**config.mk**
```make
export PLATFORM = asap7
export DESIGN_NAME = lib_allocator_islip_iter
export DESIGN_NICKNAME = d
export VERILOG_FILES = /design/src/rtl/lib_allocator_pkg.sv /design/src/rtl/lib_rr_arbiter_idx.sv /design/src/rtl/lib_allocator_islip_iter.sv
export SDC_FILE = /design/constraint.sdc
export NUM_CORES = 1
export LEC_CHECK = 0
export BUFFER_PORTS_ARGS = -buffer_cell BUFx2_ASAP7_75t_R
export CAP_MARGIN = 5
export CORE_MARGIN = 3
export CORE_UTILIZATION = 48
export CORNER = BC
export CTS_BUF_LIST = BUFx16f_ASAP7_75t_R
export CTS_CLUSTER_DIAMETER = 15
export DETAILED_ROUTE_END_ITERATION = 10
export PLACE_DENSITY_LB_ADDON = 0.2
export SETUP_SLACK_MARGIN = 40.0
export SYNTH_ARGS = -nofsm -noshare
export SYNTH_HDL_FRONTEND = slang
export SYNTH_SLANG_ARGS = --single-unit
```
**constraint.sdc**
```tcl
# times in ps, capacitances in fF
create_clock -name clk -period 660 [get_ports clk]
set_clock_uncertainty 20 [all_clocks]
set_input_delay 33 -clock clk [delete_from_list [all_inputs] [get_ports clk]]
set_output_delay 33 -clock clk [all_outputs]
set_load 2 [all_outputs]
```
**src/rtl/lib_allocator_pkg.sv**
```systemverilog
// lib_allocator_pkg
// Shared types and helpers for the iSLIP allocator slice.
//   alloc_state_t : allocator FSM states (idle, iterating, result pulse)
//   idxWidth()    : bit width of a binary index into a vector of n entries
package lib_allocator_pkg;

   typedef enum logic [1:0] {
      ST_IDLE,
      ST_ITER,
      ST_DONE
   } alloc_state_t;

   // A one-entry vector still gets a one-bit index so no zero-width signals appear.
   function automatic int idxWidth(input int n);
      return (n > 1) ? $clog2(n) : 1;
   endfunction

endpackage

```
**src/rtl/lib_rr_arbiter_idx.sv**
```systemverilog
// lib_rr_arbiter_idx
// Combinational programmable-priority arbiter: grants the first requester at
// an index >= start_i, wrapping from W-1 back to 0.
//   req_i   : request vector, W bits
//   start_i : index of the highest-priority position
//   grant_o : one-hot grant, all zero when nothing requests
//   valid_o : high when grant_o has a bit set
module lib_rr_arbiter_idx
   import lib_allocator_pkg::*;
#(
   parameter int W = 4,
   localparam int IW = idxWidth(W)
) (
   input  logic [W-1:0]  req_i,
   input  logic [IW-1:0] start_i,
   output logic [W-1:0]  grant_o,
   output logic          valid_o
);

   // Two passes: first the upper segment [start..W-1], then the wrapped
   // segment [0..start-1]; the first hit in scan order wins.
   always_comb begin
      grant_o = '0;
      valid_o = 1'b0;
      for (int b = 0; b < W; b++) begin
         if (!valid_o && req_i[b] && (b >= int'(start_i))) begin
            grant_o[b] = 1'b1;
            valid_o    = 1'b1;
         end
      end
      for (int b = 0; b < W; b++) begin
         if (!valid_o && req_i[b]) begin
            grant_o[b] = 1'b1;
            valid_o    = 1'b1;
         end
      end
   end

endmodule

```
**src/rtl/lib_allocator_islip_iter.sv**
```systemverilog
// lib_allocator_islip_iter
// Multi-iteration iSLIP allocator matching N inputs to M outputs, one
// request/grant/accept iteration per clock, behind a valid/ready handshake.
//   clk, reset_n : clock, synchronous active-low reset
//   i_valid      : request matrix valid
//   i_request    : i_request[i][j] = input i requests output j
//   o_ready      : allocator idle and able to take a new matrix
//   o_valid      : one-cycle pulse, o_grant holds a fresh match
//   o_grant      : o_grant[j][i] = output j granted to input i
module lib_allocator_islip_iter
   import lib_allocator_pkg::*;
#(
   parameter int N    = 4,
   parameter int M    = 4,
   parameter int ITER = 3
) (
   input  logic                 clk,
   input  logic                 reset_n,
   input  logic                 i_valid,
   input  logic [0:N-1][0:M-1]  i_request,
   output logic                 o_ready,
   output logic                 o_valid,
   output logic [0:M-1][0:N-1]  o_grant
);

   localparam int NW = idxWidth(N);
   localparam int MW = idxWidth(M);
   localparam int KW = idxWidth(ITER + 1);

   alloc_state_t               state_q;
   logic [KW-1:0]              iter_q;
   logic [0:N-1][0:M-1]        req_q;
   logic [0:M-1][0:N-1]        match_q, match_d;
   logic [0:M-1][0:N-1]        grant_q;
   logic                       valid_q;
   logic [NW-1:0]              gPtr_q [M];
   logic [MW-1:0]              aPtr_q [N];
   logic [NW-1:0]              gStage_q [M], gStage_d [M];
   logic [MW-1:0]              aStage_q [N], aStage_d [N];

   logic [N-1:0]               inMatched, inNext;
   logic [M-1:0]               outMatched, outNext;
   logic [N-1:0]               grantReq [M];
   logic [N-1:0]               grantOh [M];
   logic [M-1:0]               grantVld;
   logic [M-1:0]               acceptReq [N];
   logic [M-1:0]               acceptOh [N];
   logic [N-1:0]               acceptVld;
   logic                       moreWork;

   // Request phase: only unmatched inputs ask unmatched outputs.
   always_comb begin
      inMatched  = '0;
      outMatched = '0;
      for (int j = 0; j < M; j++) begin
         for (int i = 0; i < N; i++) begin
            if (match_q[j][i]) begin
               inMatched[i]  = 1'b1;
               outMatched[j] = 1'b1;
            end
         end
      end
      for (int j = 0; j < M; j++) begin
         grantReq[j] = '0;
         for (int i = 0; i < N; i++) begin
            grantReq[j][i] = req_q[i][j] & ~inMatched[i] & ~outMatched[j];
         end
      end
   end

   for (genvar j = 0; j < M; j++) begin : g_grantArb
      lib_rr_arbiter_idx #(.W(N)) u_grantArb (
         .req_i   (grantReq[j]),
         .start_i (gPtr_q[j]),
         .grant_o (grantOh[j]),
         .valid_o (grantVld[j])
      );
   end

   // Accept phase: each input sees the set of outputs that granted it.
   always_comb begin
      for (int i = 0; i < N; i++) begin
         acceptReq[i] = '0;
         for (int j = 0; j < M; j++) begin
            acceptReq[i][j] = grantOh[j][i] & grantVld[j];
         end
      end
   end

   for (genvar i = 0; i < N; i++) begin : g_acceptArb
      lib_rr_arbiter_idx #(.W(M)) u_acceptArb (
         .req_i   (acceptReq[i]),
         .start_i (aPtr_q[i]),
         .grant_o (acceptOh[i]),
         .valid_o (acceptVld[i])
      );
   end

   // Fold accepted pairs into the match, stage first-iteration pointer moves,
   // and decide whether another iteration could still add a pair.
   always_comb begin
      match_d  = match_q;
      gStage_d = gStage_q;
      aStage_d = aStage_q;
      inNext   = inMatched | acceptVld;
      outNext  = outMatched;
      moreWork = 1'b0;
      for (int i = 0; i < N; i++) begin
         for (int j = 0; j < M; j++) begin
            if (acceptOh[i][j]) begin
               match_d[j][i] = 1'b1;
               outNext[j]    = 1'b1;
               if (iter_q == KW'(1)) begin
                  gStage_d[j] = (i == N - 1) ? '0 : NW'(i + 1);
                  aStage_d[i] = (j == M - 1) ? '0 : MW'(j + 1);
               end
            end
         end
      end
      for (int i = 0; i < N; i++) begin
         for (int j = 0; j < M; j++) begin
            if (req_q[i][j] && !inNext[i] && !outNext[j]) begin
               moreWork = 1'b1;
            end
         end
      end
   end

   // Allocator FSM. Staged pointers start as copies of the live ones so
   // unmatched ports keep their position when the staged set commits.
   always_ff @(posedge clk) begin
      if (!reset_n) begin
         state_q  <= ST_IDLE;
         iter_q   <= '0;
         req_q    <= '0;
         match_q  <= '0;
         grant_q  <= '0;
         valid_q  <= 1'b0;
         gPtr_q   <= '{default: '0};
         aPtr_q   <= '{default: '0};
         gStage_q <= '{default: '0};
         aStage_q <= '{default: '0};
      end else begin
         valid_q <= 1'b0;
         case (state_q)
            ST_IDLE: begin
               if (i_valid) begin
                  req_q    <= i_request;
                  match_q  <= '0;
                  iter_q   <= KW'(1);
                  gStage_q <= gPtr_q;
                  aStage_q <= aPtr_q;
                  state_q  <= ST_ITER;
               end
            end
            ST_ITER: begin
               match_q  <= match_d;
               gStage_q <= gStage_d;
               aStage_q <= aStage_d;
               if ((iter_q == KW'(ITER)) || !moreWork) begin
                  state_q <= ST_DONE;
                  valid_q <= 1'b1;
                  grant_q <= match_d;
               end else begin
                  iter_q <= iter_q + 1'b1;
               end
            end
            ST_DONE: begin
               gPtr_q  <= gStage_q;
               aPtr_q  <= aStage_q;
               state_q <= ST_IDLE;
            end
            default: state_q <= ST_IDLE;
         endcase
      end
   end

   assign o_ready = (state_q == ST_IDLE);
   assign o_valid = valid_q;
   assign o_grant = grant_q;

endmodule

```
==> metrics.md, run 1 <==
| Metric | Value |
|---|---|
| CTS Buffer Depth | `2` |
| Clock slew at reported path FFs | `14 ps` |
| M2 WL | `842 um` |
| Die W | `19.62 um` |
| RSZ-0062 raised after global routing | `no` |
| WL M3 | `1160 um` |
| # DRC | `0` |
| Share of cells above drive strength 1 | `0.3555` |
| GRT Total Usage | `0.07363` |
| Fmax | `2134 MHz` |
| Pwr Density | `18,590 mW/mm^2` |
| Leak pwr | `between 60 and 70 nW` |
| Row cnt | `49` |
| Global-route wire length before repair | `approximately 3600 um` |
| H-tree depth | `3` |
| Number of detailed-route iterations in the first pass | `4` |
| Root buf cell | `BUFx16f` |
| Die ar. | `384.8 sq um` |
| Fillers | `967` |
| Largest cells by area after synthesis | `DFFHQNx1, OA211x2, NAND2x1` |
| Worst-margin pin slew | `roughly 220 ps` |
| Syn-to-layout area delta | `6.503%` |
| Post_cts resized | `0` |
| Core area | `179.3 sq um` |
| Number of global-route vias before repair | `6,504` |
| Top_reg_cell synth | `DFFHQNx1` |
| FF/Latch Area | `approximately 25 sq um` |
| Total Wirelength | `2429 um` |
| # IOs | `37` |
| Vias per cell | `roughly 8.8` |
| CP endpoint kind | `flop` |
| Syn Nets | `~760` |
| Antenna cells | `0` |
| Pin count of the biggest net entering global routing | `76` |
| GR Overflow Total | `0` |
| Util after Layout | `0.5287` |
| Synth top cells by count | `DFFHQNx1, INVx1, NAND2x1` |
| FFs w/ async S/R, synth | `0` |
| Routed vias | `7,481` |
| Post-synth top area share | `0.2785` |
| Initial drt markers | `between 200 and 300` |
| Syn. warnings | `1` |
| Setup violators final | `0` |
| CTS buffer count | `9` |
| Clk Latency, worst-skew pair | `42 ps` |
| Worst vdd ir | `between 0.004 and 0.005 V` |
| Initial Util | `0.4964` |
| Final-stage net count | `approximately 770` |
| Final Wtd Congestion | `0.6880` |
| Yosys reg bits | `85` |
| Slew Viols, Final | `0` |
| Mapped Area | `89.01 sq um` |
| Most frequent cell after synthesis | `DFFHQNx1` |
| Area of the multi-input gates | `55.81 sq um` |
| Outcome | `completed` |
| Slew headroom | `0.3077` |
| Setup bufs post-CTS | `0` |
| Synth cell types | `43` |
| Die height | `19.62 um` |
| Hold WC Path Type | `in2reg` |
| Max Fanout on Critical Path | `20` |
| Final period util | `0.7100` |
| Hold_buf cts | `16` |
| Max cap viols | `0` |
| Worst Path Arrival | `484 ps` |
| Setup CP Type | `reg2reg` |
| M4 wire length | `approximately 350 um` |
| Syn Inst Count | `739` |
| Cell accounting for the most synthesized area | `DFFHQNx1` |
| Post-DRT Antenna Nets | `0` |
| Final setup TNS | `0 ps` |
| CTS Sinks | `85` |
| CTS tree | `done` |
| Seq/Total Area, Yosys | `0.2785` |
| HPWL after DPL | `approximately 1800 um` |
| Data required time at the worst endpoint | `675 ps` |
| Final hold violations | `0` |
| Fin crit period | `468.6 ps` |
| Buffers added on ports | `36` |
| Setup crit start kind | `flop` |
| Avg Inst Size Synth | `0.1204 sq um` |
| WL/cell | `roughly 2.9 um` |
[state kept, by name (all words and copies together), names as in the netlist]
| register | count |
|---|---|
| match_q | 16 |
| req_q | 16 |
| iter_q | 2 |
| gPtr_q | 8 |
| aStage_q | 8 |
| o_valid | 1 |
| state_q | 2 |
| aPtr_q | 8 |
| gStage_q | 8 |
| o_grant | 16 |
[routing by layer]
layer,track usage,vias to the layer above,share of wire
M7,0,-,0
M4,0.03189,91,0.14
M2,0.1620,4016,0.35
M6,0,0,0.0021
M1,-,2720,-
M5,0.01730,6,0.031
M3,0.1453,648,0.48
[report_power, final]
group	leakage, nW	total (W)	internal, W	switching [W]
registers	13.9	0.000406	0.000328	0.0000776
clock network	3.77	0.000241	0.000145	0.0000960
logic	45.0	0.00112	0.000497	0.000620
[through the flow]
| stage | hold slack (ps) | power [W] | area (sq um) | setup WS, ps | instances |
|---|---|---|---|---|---|
| after CTS | 1.692 | 0.001751 | 94.80 | 198.6 | 849 |
| after floorplan | 19.34 | 0.001421 | 89.01 | 274.6 | 739 |
| after global routing | 3.828 | 0.001811 | 94.80 | 181.7 | 849 |
| final | 3.169 | 0.001763 | 94.80 | 191.4 | 849 |
| after detailed placement | 22.20 | 0.001509 | 89.58 | 195.6 | 817 |
| after global placement | 21.23 | 0.001500 | 89.58 | 202.8 | 817 |
[final cells by class]
cell class	count	share of cell area
well taps	98	0.03014
repair buffers	53	0.04091
inverters	78	0.03599
clock buffers	10	0.03384
multi-input cells	519	0.5887
clock inverters	6	0.008920
flip-flops and latches	85	0.2615
[critical path, stage by stage, from the launching register on]
cell      delay, ps
DFFHQNx1         72
AND4x1           59
AND4x1           32
AND4x1           30
OA21x2           25
AO21x1           14
AO221x1          41
AND4x1           31
OA31x2           21
OA31x2           44
NOR2x2           34
OA211x2          34
[worst paths after layout]
path,start,endpoint,slack (ps),depth (start not counted)
max reg2reg,match_q[12],o_grant[10],191,11
min,i_request[7],req_q[7],3,3
min reg2reg,iter_q[0],iter_q[0],23,1
max,match_q[12],o_grant[10],191,11
[cell usage in the layout, fill, tap and decap left out, types with 8 or more instances in the layout]
cell / Yosys / final
AND2x2: 50 / 50
AND3x1: 24 / 24
AND4x1: 29 / 29
AND5x1: 10 / 10
AO21x1: 37 / 37
AO221x1: 19 / 19
AO32x1: 11 / 11
AOI21x1: 11 / 11
BUFx16f: 0 / 10
BUFx2: 35 / 52
DFFHQNx1: 85 / 85
INVx1: 78 / 78
NAND2x1: 68 / 68
NOR2x1: 20 / 20
OA211x2: 65 / 65
OA21x2: 26 / 26
OA31x2: 8 / 8
OAI22x1: 14 / 14
OR2x2: 29 / 29
OR3x1: 33 / 33
OR4x1: 11 / 11
[kinds of logic after synthesis]
group	count (synthesis)	synth area share
DFF	85	0.2785
buffers and inverters	135	0.09451
and+or+nand+nor	292	0.3093
AOI/OAI and AO/OA	227	0.3178
(Power assumes the default switching activity.)
==> run 2: changes to the inputs <==
Clock period 660 ps to 380 ps, I/O delays scaled along.
==> run 2 against run 1 <==
  * Wire length rose by 9.1%
  * Combinational power rose by 130%
  * Design area rose by 16%
  * The run now ends with setup timing unresolved
  * Global-route usage rose by 0.42 points
  * Maximum frequency rose by 21%
  * Utilization rose by 8.3 points
  * Clock power rose by 66%
==> metrics.md, run 2 (synthesized netlist as in run 1, its figures left out) <==
| Metric | Value |
|---|---|
| Outcome | `finished with violations` |
| Failing checks | `setup timing` |
| Final setup TNS | `-29.75 ps (-29.75 ps)` |
| Number of detailed-route iterations in the first pass | `6 (+2)` |
| CP endpoint kind | `flop` |
| Finished Layout Cells | `994 (+17%)` |
| CTS Sinks | `85 (unchanged)` |
| Hold WC Path Type | `in2reg` |
| Setup crit start kind | `flop` |
| R2r setup slk | `-6 ps (-197 ps)` |
| CTS tree | `done` |
| Fin crit period | `385.8 ps (-82.83 ps)` |
| Buffers added on ports | `36 (unchanged)` |
| Commonest non-fill, non-tap cell in the layout | `BUFx3` |
| Final period util | `1.015 (+0.3052)` |
| FF/Latch Area | `24.87 sq um (+0.35%)` |
| CTS Buffer Depth | `2 (unchanged)` |
| Die height | `19.62 um (unchanged)` |
| Post-DRT Antenna Nets | `0 (unchanged)` |
| Row cnt | `49 (unchanged)` |
| Worst r2r src | `match_q[2]` |
| Pin count of the biggest net entering global routing | `76 (unchanged)` |
| Worst vdd ir | `0.009899 V (+120%)` |
| Area of the multi-input gates | `57.40 sq um (+2.8%)` |
| Setup CP Type | `reg2reg` |
| Crit path from | `match_q[2]` |
| Number of global-route vias before repair | `7,117 (+9.4%)` |
| Post-layout power | `0.003640 W (+110%)` |
| RSZ-0062 raised after global routing | `yes` |
| Syn-to-layout area delta | `23.31%` |
| Initial Util | `0.4964 (unchanged)` |
| Final hold violations | `0 (unchanged)` |
| Share of cells above drive strength 1 | `0.4877 (+0.1322)` |
| Worst Path Arrival | `392 ps (-92 ps)` |
| Slew Viols, Final | `0 (unchanged)` |
| Max Fanout on Critical Path | `6 (-70%)` |
| Clock power frac | `0.110 (-0.027)` |
| Global-route wire length before repair | `3828 um (+5.0%)` |
| Slew headroom | `0.4336 (+0.1259)` |
| Clk Latency, worst-skew pair | `40 ps (-2 ps)` |
| CTS buffer count | `9 (unchanged)` |
| Net Sw Power | `0.001543 W (+95%)` |
| Fmax | `2592 MHz (+21%)` |
| GR Overflow Total | `0 (unchanged)` |
| Die W | `19.62 um (unchanged)` |
| Clock slew at reported path FFs | `10 ps (-4 ps)` |
| Total Wirelength | `2650 um (+9.1%)` |
| HPWL after DPL | `1984 um (+8.5%)` |
| H-tree depth | `3 (unchanged)` |
| Setup violators final | `17 (+17)` |
| Final-stage net count | `910 (+19%)` |
| # DRC | `0 (unchanged)` |
| Max cap viols | `0 (unchanged)` |
| Root buf cell | `BUFx16f` |
| Logic pwr share | `0.704 (+0.071)` |
| Die ar. | `384.8 sq um (unchanged)` |
| Final worst slack | `-5.782 ps (-197.2 ps)` |
| Register share of total power | `0.186 (-0.044)` |
| Core area | `179.3 sq um (unchanged)` |
| Most frequent cells in the layout | `BUFx3, DFFHQNx1, INVx1` |
| Worst r2r path cells | `15 (+4)` |
| GRT Total Usage | `0.07785 (+0.004224)` |
| Sw frac | `0.4239 (-0.02611)` |
| Reg2Reg Capture Point | `iter_q[0]` |
| Pint | `0.002097 W (+120%)` |
| # IOs | `37 (unchanged)` |
| Leak pwr | `82.84 nW (+32%)` |
| Worst hold slack | `3.659 ps (+0.4902 ps)` |
| Fillers | `909 (-6.0%)` |
| Vias per cell | `8.300 (-5.8%)` |
| Routed vias | `8,250 (+10%)` |
| WL/cell | `2.666 um (-6.8%)` |
| Worst-margin pin slew | `181.2 ps (-40.30 ps)` |
| CP endpoint | `iter_q[0]` |
| Antenna cells | `0 (unchanged)` |
| Pwr Density | `33,160 mW/mm^2 (+78%)` |
| Initial drt markers | `219 (-26%)` |
| Data required time at the worst endpoint | `386 ps (-289 ps)` |
| Dpl cells | `910 (+11%)` |
| Final Wtd Congestion | `0.6112 (-11%)` |
==> run 2: cell types whose count changed in the layout (fill, tap and decap cells not counted), moves of 3 or more <==
| cell | delta |
|---|---|
| AND4x2 | +5 |
| NAND2x2 | +4 |
| AND4x1 | -5 |
| NAND2x1 | -4 |
| BUFx3 | +105 |
| DFFHQNx1 | -6 |
| BUFx6f | +21 |
| BUFx2 | +16 |
| NOR2x2 | +3 |
| DFFHQNx2 | +6 |
==> run 2: repair_timing <==
item	in CTS	in global routing
cloned	0	2
pin swaps	26	51
resized for setup	20	22
endpoints found under the setup margin	31	35
endpoints found under the hold margin	16	0
setup buffers	14	20
hold buffers	32	0
==> run 2: area by class of cell <==
cell class,count,area share
multi-input cells,521,0.5230
flip-flops and latches,85,0.2266
repair buffers,196,0.1586
inverters,78,0.03108
clock buffers,9,0.02630
well taps,98,0.02604
clock inverters,7,0.008369
==> run 2: metal layers <==
metal,routed length (um),share of wire,track usage,vias up
M2,864,0.33,0.1614,4443
M1,-,-,-,3010
M7,0,0,0,-
M6,0,0,0,0
M3,1301,0.49,0.1604,708
M5,90,0.034,0.02018,2
M4,394,0.15,0.03430,87
==> run 2: how the worst min path moves through the flow <==
stage          depth (start not counted)  slack [ps]         to           from
2_1_floorplan                          1          10   req_q[0]   i_request[0]
3_3_place_gp                           1          21  iter_q[0]      iter_q[0]
3_5_place_dp                           2          22  req_q[15]  i_request[15]
4_1_cts                                4         0.7   req_q[3]   i_request[3]
5_1_grt                                4           1  req_q[11]  i_request[11]
6_report                               4           4   req_q[9]   i_request[9]
==> run 2: power groups by stage <==
stage | combinational [W] | clock (W) | sequential (W)
6_report | 0.00256 | 0.000399 | 0.000677
2_1_floorplan | 0.00182 | 0 | 0.000662
4_1_cts | 0.00237 | 0.000400 | 0.000675
3_3_place_gp | 0.00227 | 0 | 0.000683
5_1_grt | 0.00263 | 0.000412 | 0.000682
3_5_place_dp | 0.00229 | 0 | 0.000684
==> run 2: critical path, stage by stage, from the launching register on <==
cell and delay, ps:
DFFHQNx1 40, BUFx3 17, BUFx6f 13, AND4x1 26, AND5x1 35, OR4x1 18, AND2x2 16, AND4x1 30
AO32x1 24, OA31x2 22, AO221x1 22, OA31x2 33, BUFx6f 18, BUFx6f 12, AOI21x1 10, OAI22x1 12
==> run 2: stage by stage <==
stage | worst slack, ps | util | area (sq um)
after detailed placement | -8.750 | 0.5479 | 98.25
after global placement | -7.780 | 0.5479 | 98.25
final | -5.782 | 0.6121 | 109.8
after global routing | -8.918 | 0.6121 | 109.8
after CTS | 2.705 | 0.5937 | 106.5
after floorplan | -1.047 | - | 89.35
==> run 3: changes to the inputs <==
Settings changed: CORE_ASPECT_RATIO set to 0.75, SETUP_SLACK_MARGIN 40.0 to 15.0.
==> run 3 against run 2 <==
  * The run still ends with setup timing unresolved
  * Largest power group unchanged
  * Wire length increased by 4.2%
  * Combinational power up 4%
  * Sequential share of layout area decreased by 0.24 points
==> metrics.md, run 3 (synthesized netlist as in run 1, its figures left out) <==
| Metric | Value |
|---|---|
| Outcome | `finished with violations` |
| Failing checks | `setup timing` |
| Hold WC Path Type | `in2reg` |
| GRT Total Usage | `0.08143 (+0.003577)` |
| Row cnt | `42 (-14%)` |
| Core area | `177.6 sq um (-0.97%)` |
| H-tree depth | `3 (unchanged)` |
| Worst-margin pin slew | `153.7 ps (-27.52 ps)` |
| Number of global-route vias before repair | `7,257 (+2.0%)` |
| M2 WL | `940 um (+8.8%)` |
| Die W | `21.72 um (+11%)` |
| CP endpoint kind | `flop` |
| Dpl cells | `917 (+0.77%)` |
| Slew headroom | `0.5196 (+0.08599)` |
| Critical-path cell with the highest stage delay | `DFFHQNx1` |
| Slowest stage delay, CP | `42 ps (+2 ps)` |
| Root buf cell | `BUFx16f` |
| Crit-path cells | `BUFx3, AND4x2, AND5x2, OA31x2, OA33x2, AND4x1, AND2x2, OA31x2, AO221x1, OA31x2, BUFx6f, NOR2x2, OA211x2` |
| CTS buffer count | `9 (unchanged)` |
| CTS tree | `done` |
| Most frequent cells in the layout | `BUFx3, DFFHQNx1, INVx1` |
| HPWL after DPL | `2098 um (+5.8%)` |
| Final period util | `1.015 (about the same)` |
| # IOs | `37 (unchanged)` |
| Routed vias | `8,451 (+2.4%)` |
| Leak pwr | `82.90 nW (about the same)` |
| Number of detailed-route iterations in the first pass | `4 (-2)` |
| Worst r2r src | `match_q[14]` |
| Crit-path most repeated cell | `OA31x2` |
| Share of cells above drive strength 1 | `0.4852 (-0.002542)` |
| CTS Sinks | `85 (unchanged)` |
| Initial Util | `0.5012 (+0.004850)` |
| M4 wire length | `508 um (+29%)` |
| Total Wirelength | `2760 um (+4.2%)` |
| Max Fanout on Critical Path | `5 (-1)` |
| Final worst slack | `-5.640 ps (+0.1422 ps)` |
| Buf/Inv on CP | `2 (-2)` |
| Fillers | `905 (-0.44%)` |
| Final hold violations | `0 (unchanged)` |
| Vias per cell | `8.493 (+2.3%)` |
| Final Wtd Congestion | `0.6655 (+8.9%)` |
| Setup crit start kind | `flop` |
| Hold_sp | `i_request[7]` |
| # DRC | `0 (unchanged)` |
| WL/cell | `2.774 um (+4.0%)` |
| Die height | `17.79 um (-9.3%)` |
| Max cap viols | `0 (unchanged)` |
| Finished Layout Cells | `995 (+0.10%)` |
| Worst vdd ir | `0.01127 V (+14%)` |
| Data required time at the worst endpoint | `394 ps (+8 ps)` |
| CP delay by family, top | `compound AO/OA/AOI/OAI gates` |
| Setup CP Type | `reg2reg` |
| Initial drt markers | `296 (+35%)` |
| Setup WS pre-CTS | `-11.78 ps (-3.029 ps)` |
| CTS Buffer Depth | `2 (unchanged)` |
| Die ar. | `386.5 sq um (+0.44%)` |
| RSZ-0062 raised after global routing | `yes` |
| Post-DRT Antenna Nets | `0 (unchanged)` |
| Slew Viols, Final | `0 (unchanged)` |
| Fin crit period | `385.6 ps (-0.1422 ps)` |
| Fmax | `2593 MHz (about the same)` |
| Clk Latency, worst-skew pair | `41 ps (about the same)` |
| Syn-to-layout area delta | `24.21%` |
| Setup violators final | `17 (unchanged)` |
| Buffers added on ports | `36 (unchanged)` |
| Clock slew at reported path FFs | `13 ps (+3 ps)` |
| WL M3 | `1240 um (-4.7%)` |
| Pin count of the biggest net entering global routing | `55 (-28%)` |
| GR Overflow Total | `0 (unchanged)` |
| Global-route wire length before repair | `4029 um (+5.3%)` |
| Crit path from | `match_q[14]` |
| Pwr Density | `34,040 mW/mm^2 (+2.7%)` |
| Antenna cells | `0 (unchanged)` |
| Worst Path Arrival | `400 ps (+8 ps)` |
| Commonest non-fill, non-tap cell in the layout | `BUFx3` |
| Final-stage net count | `926 (+1.8%)` |
## run 3: cell count changes in the layout (fill, tap and decap cells not counted), moves of 2 or more
cell | previous run | this run
NAND2x2 | 5 | 3
DFFHQNx2 | 6 | 0
DFFHQNx1 | 79 | 85
BUFx3 | 106 | 123
NAND2x1 | 64 | 66
INVx5 | 2 | 0
NAND3x2 | 2 | 0
BUFx16f | 9 | 11
NAND3x1 | 5 | 7
BUFx6f | 21 | 17
## run 3: repair_timing
action	4_1_cts	5_1_grt
pin swaps	24	23
setup endpoints to repair	23	26
hold buffers	32	0
setup buffers	17	9
resized for setup	15	10
hold endpoints to repair	16	0
cloned	5	0
## run 3: stage by stage
step | setup TNS [ps] | cell area (sq um) | utilization | hold WS [ps] | total power, W
2_1_floorplan | -7.328 | 89.35 | - | 10.08 | 0.002478
3_3_place_gp | -118.3 | 99.74 | 0.5617 | 21.14 | 0.002991
3_5_place_dp | -186.3 | 99.74 | 0.5617 | 21.58 | 0.003013
4_1_cts | 0 | 109.3 | 0.6154 | 0.2807 | 0.003666
5_1_grt | -131.9 | 110.6 | 0.6226 | 2.100 | 0.003850
6_report | -52.01 | 110.6 | 0.6226 | 2.225 | 0.003764
## run 3: path summary, 6_finish.rpt
path,depth (start not counted),slack (ps),endpoint
setup reg to reg,13,-6,o_grant[4]
setup / recovery,13,-6,o_grant[4]
hold / removal,4,2,req_q[7]
hold reg to reg,1,22,iter_q[0]
## run 3: report_power, final
part	internal, W	total [W]	switching [W]
Sequential	0.000570	0.000665	0.0000950
Clock	0.000270	0.000432	0.000162
Combinational	0.00134	0.00267	0.00133
Total	0.00218	0.00376	0.00159
## run 3: worst reg2reg max path: cells and delay by family, from the launching register on
family          cells  stage delay, ps
simple gates        5             124
compound gates      6             155
buf+inv             2              40
flops               1              42
## run 3: routing by layer
metal | vias up | global-route usage | share of wire
M2 | 4543 | 0.1860 | 0.34
M4 | 73 | 0.04289 | 0.18
M6 | 0 | 0 | 0.00036
M7 | - | 0 | 0
M3 | 786 | 0.1501 | 0.45
M5 | 2 | 0.01739 | 0.025
M1 | 3047 | - | -
## run 3: cell type report
class / instances / area (sq um) / share of cell area
timing repair buffer: 210 / 18.43 / 0.1667
multi-input combinational: 523 / 57.14 / 0.5168
clock inverter: 4 / 0.8165 / 0.007385
clock buffer: 11 / 3.528 / 0.03191
sequential: 85 / 24.79 / 0.2242
inverter: 78 / 3.412 / 0.03086
tap: 84 / 2.449 / 0.02215
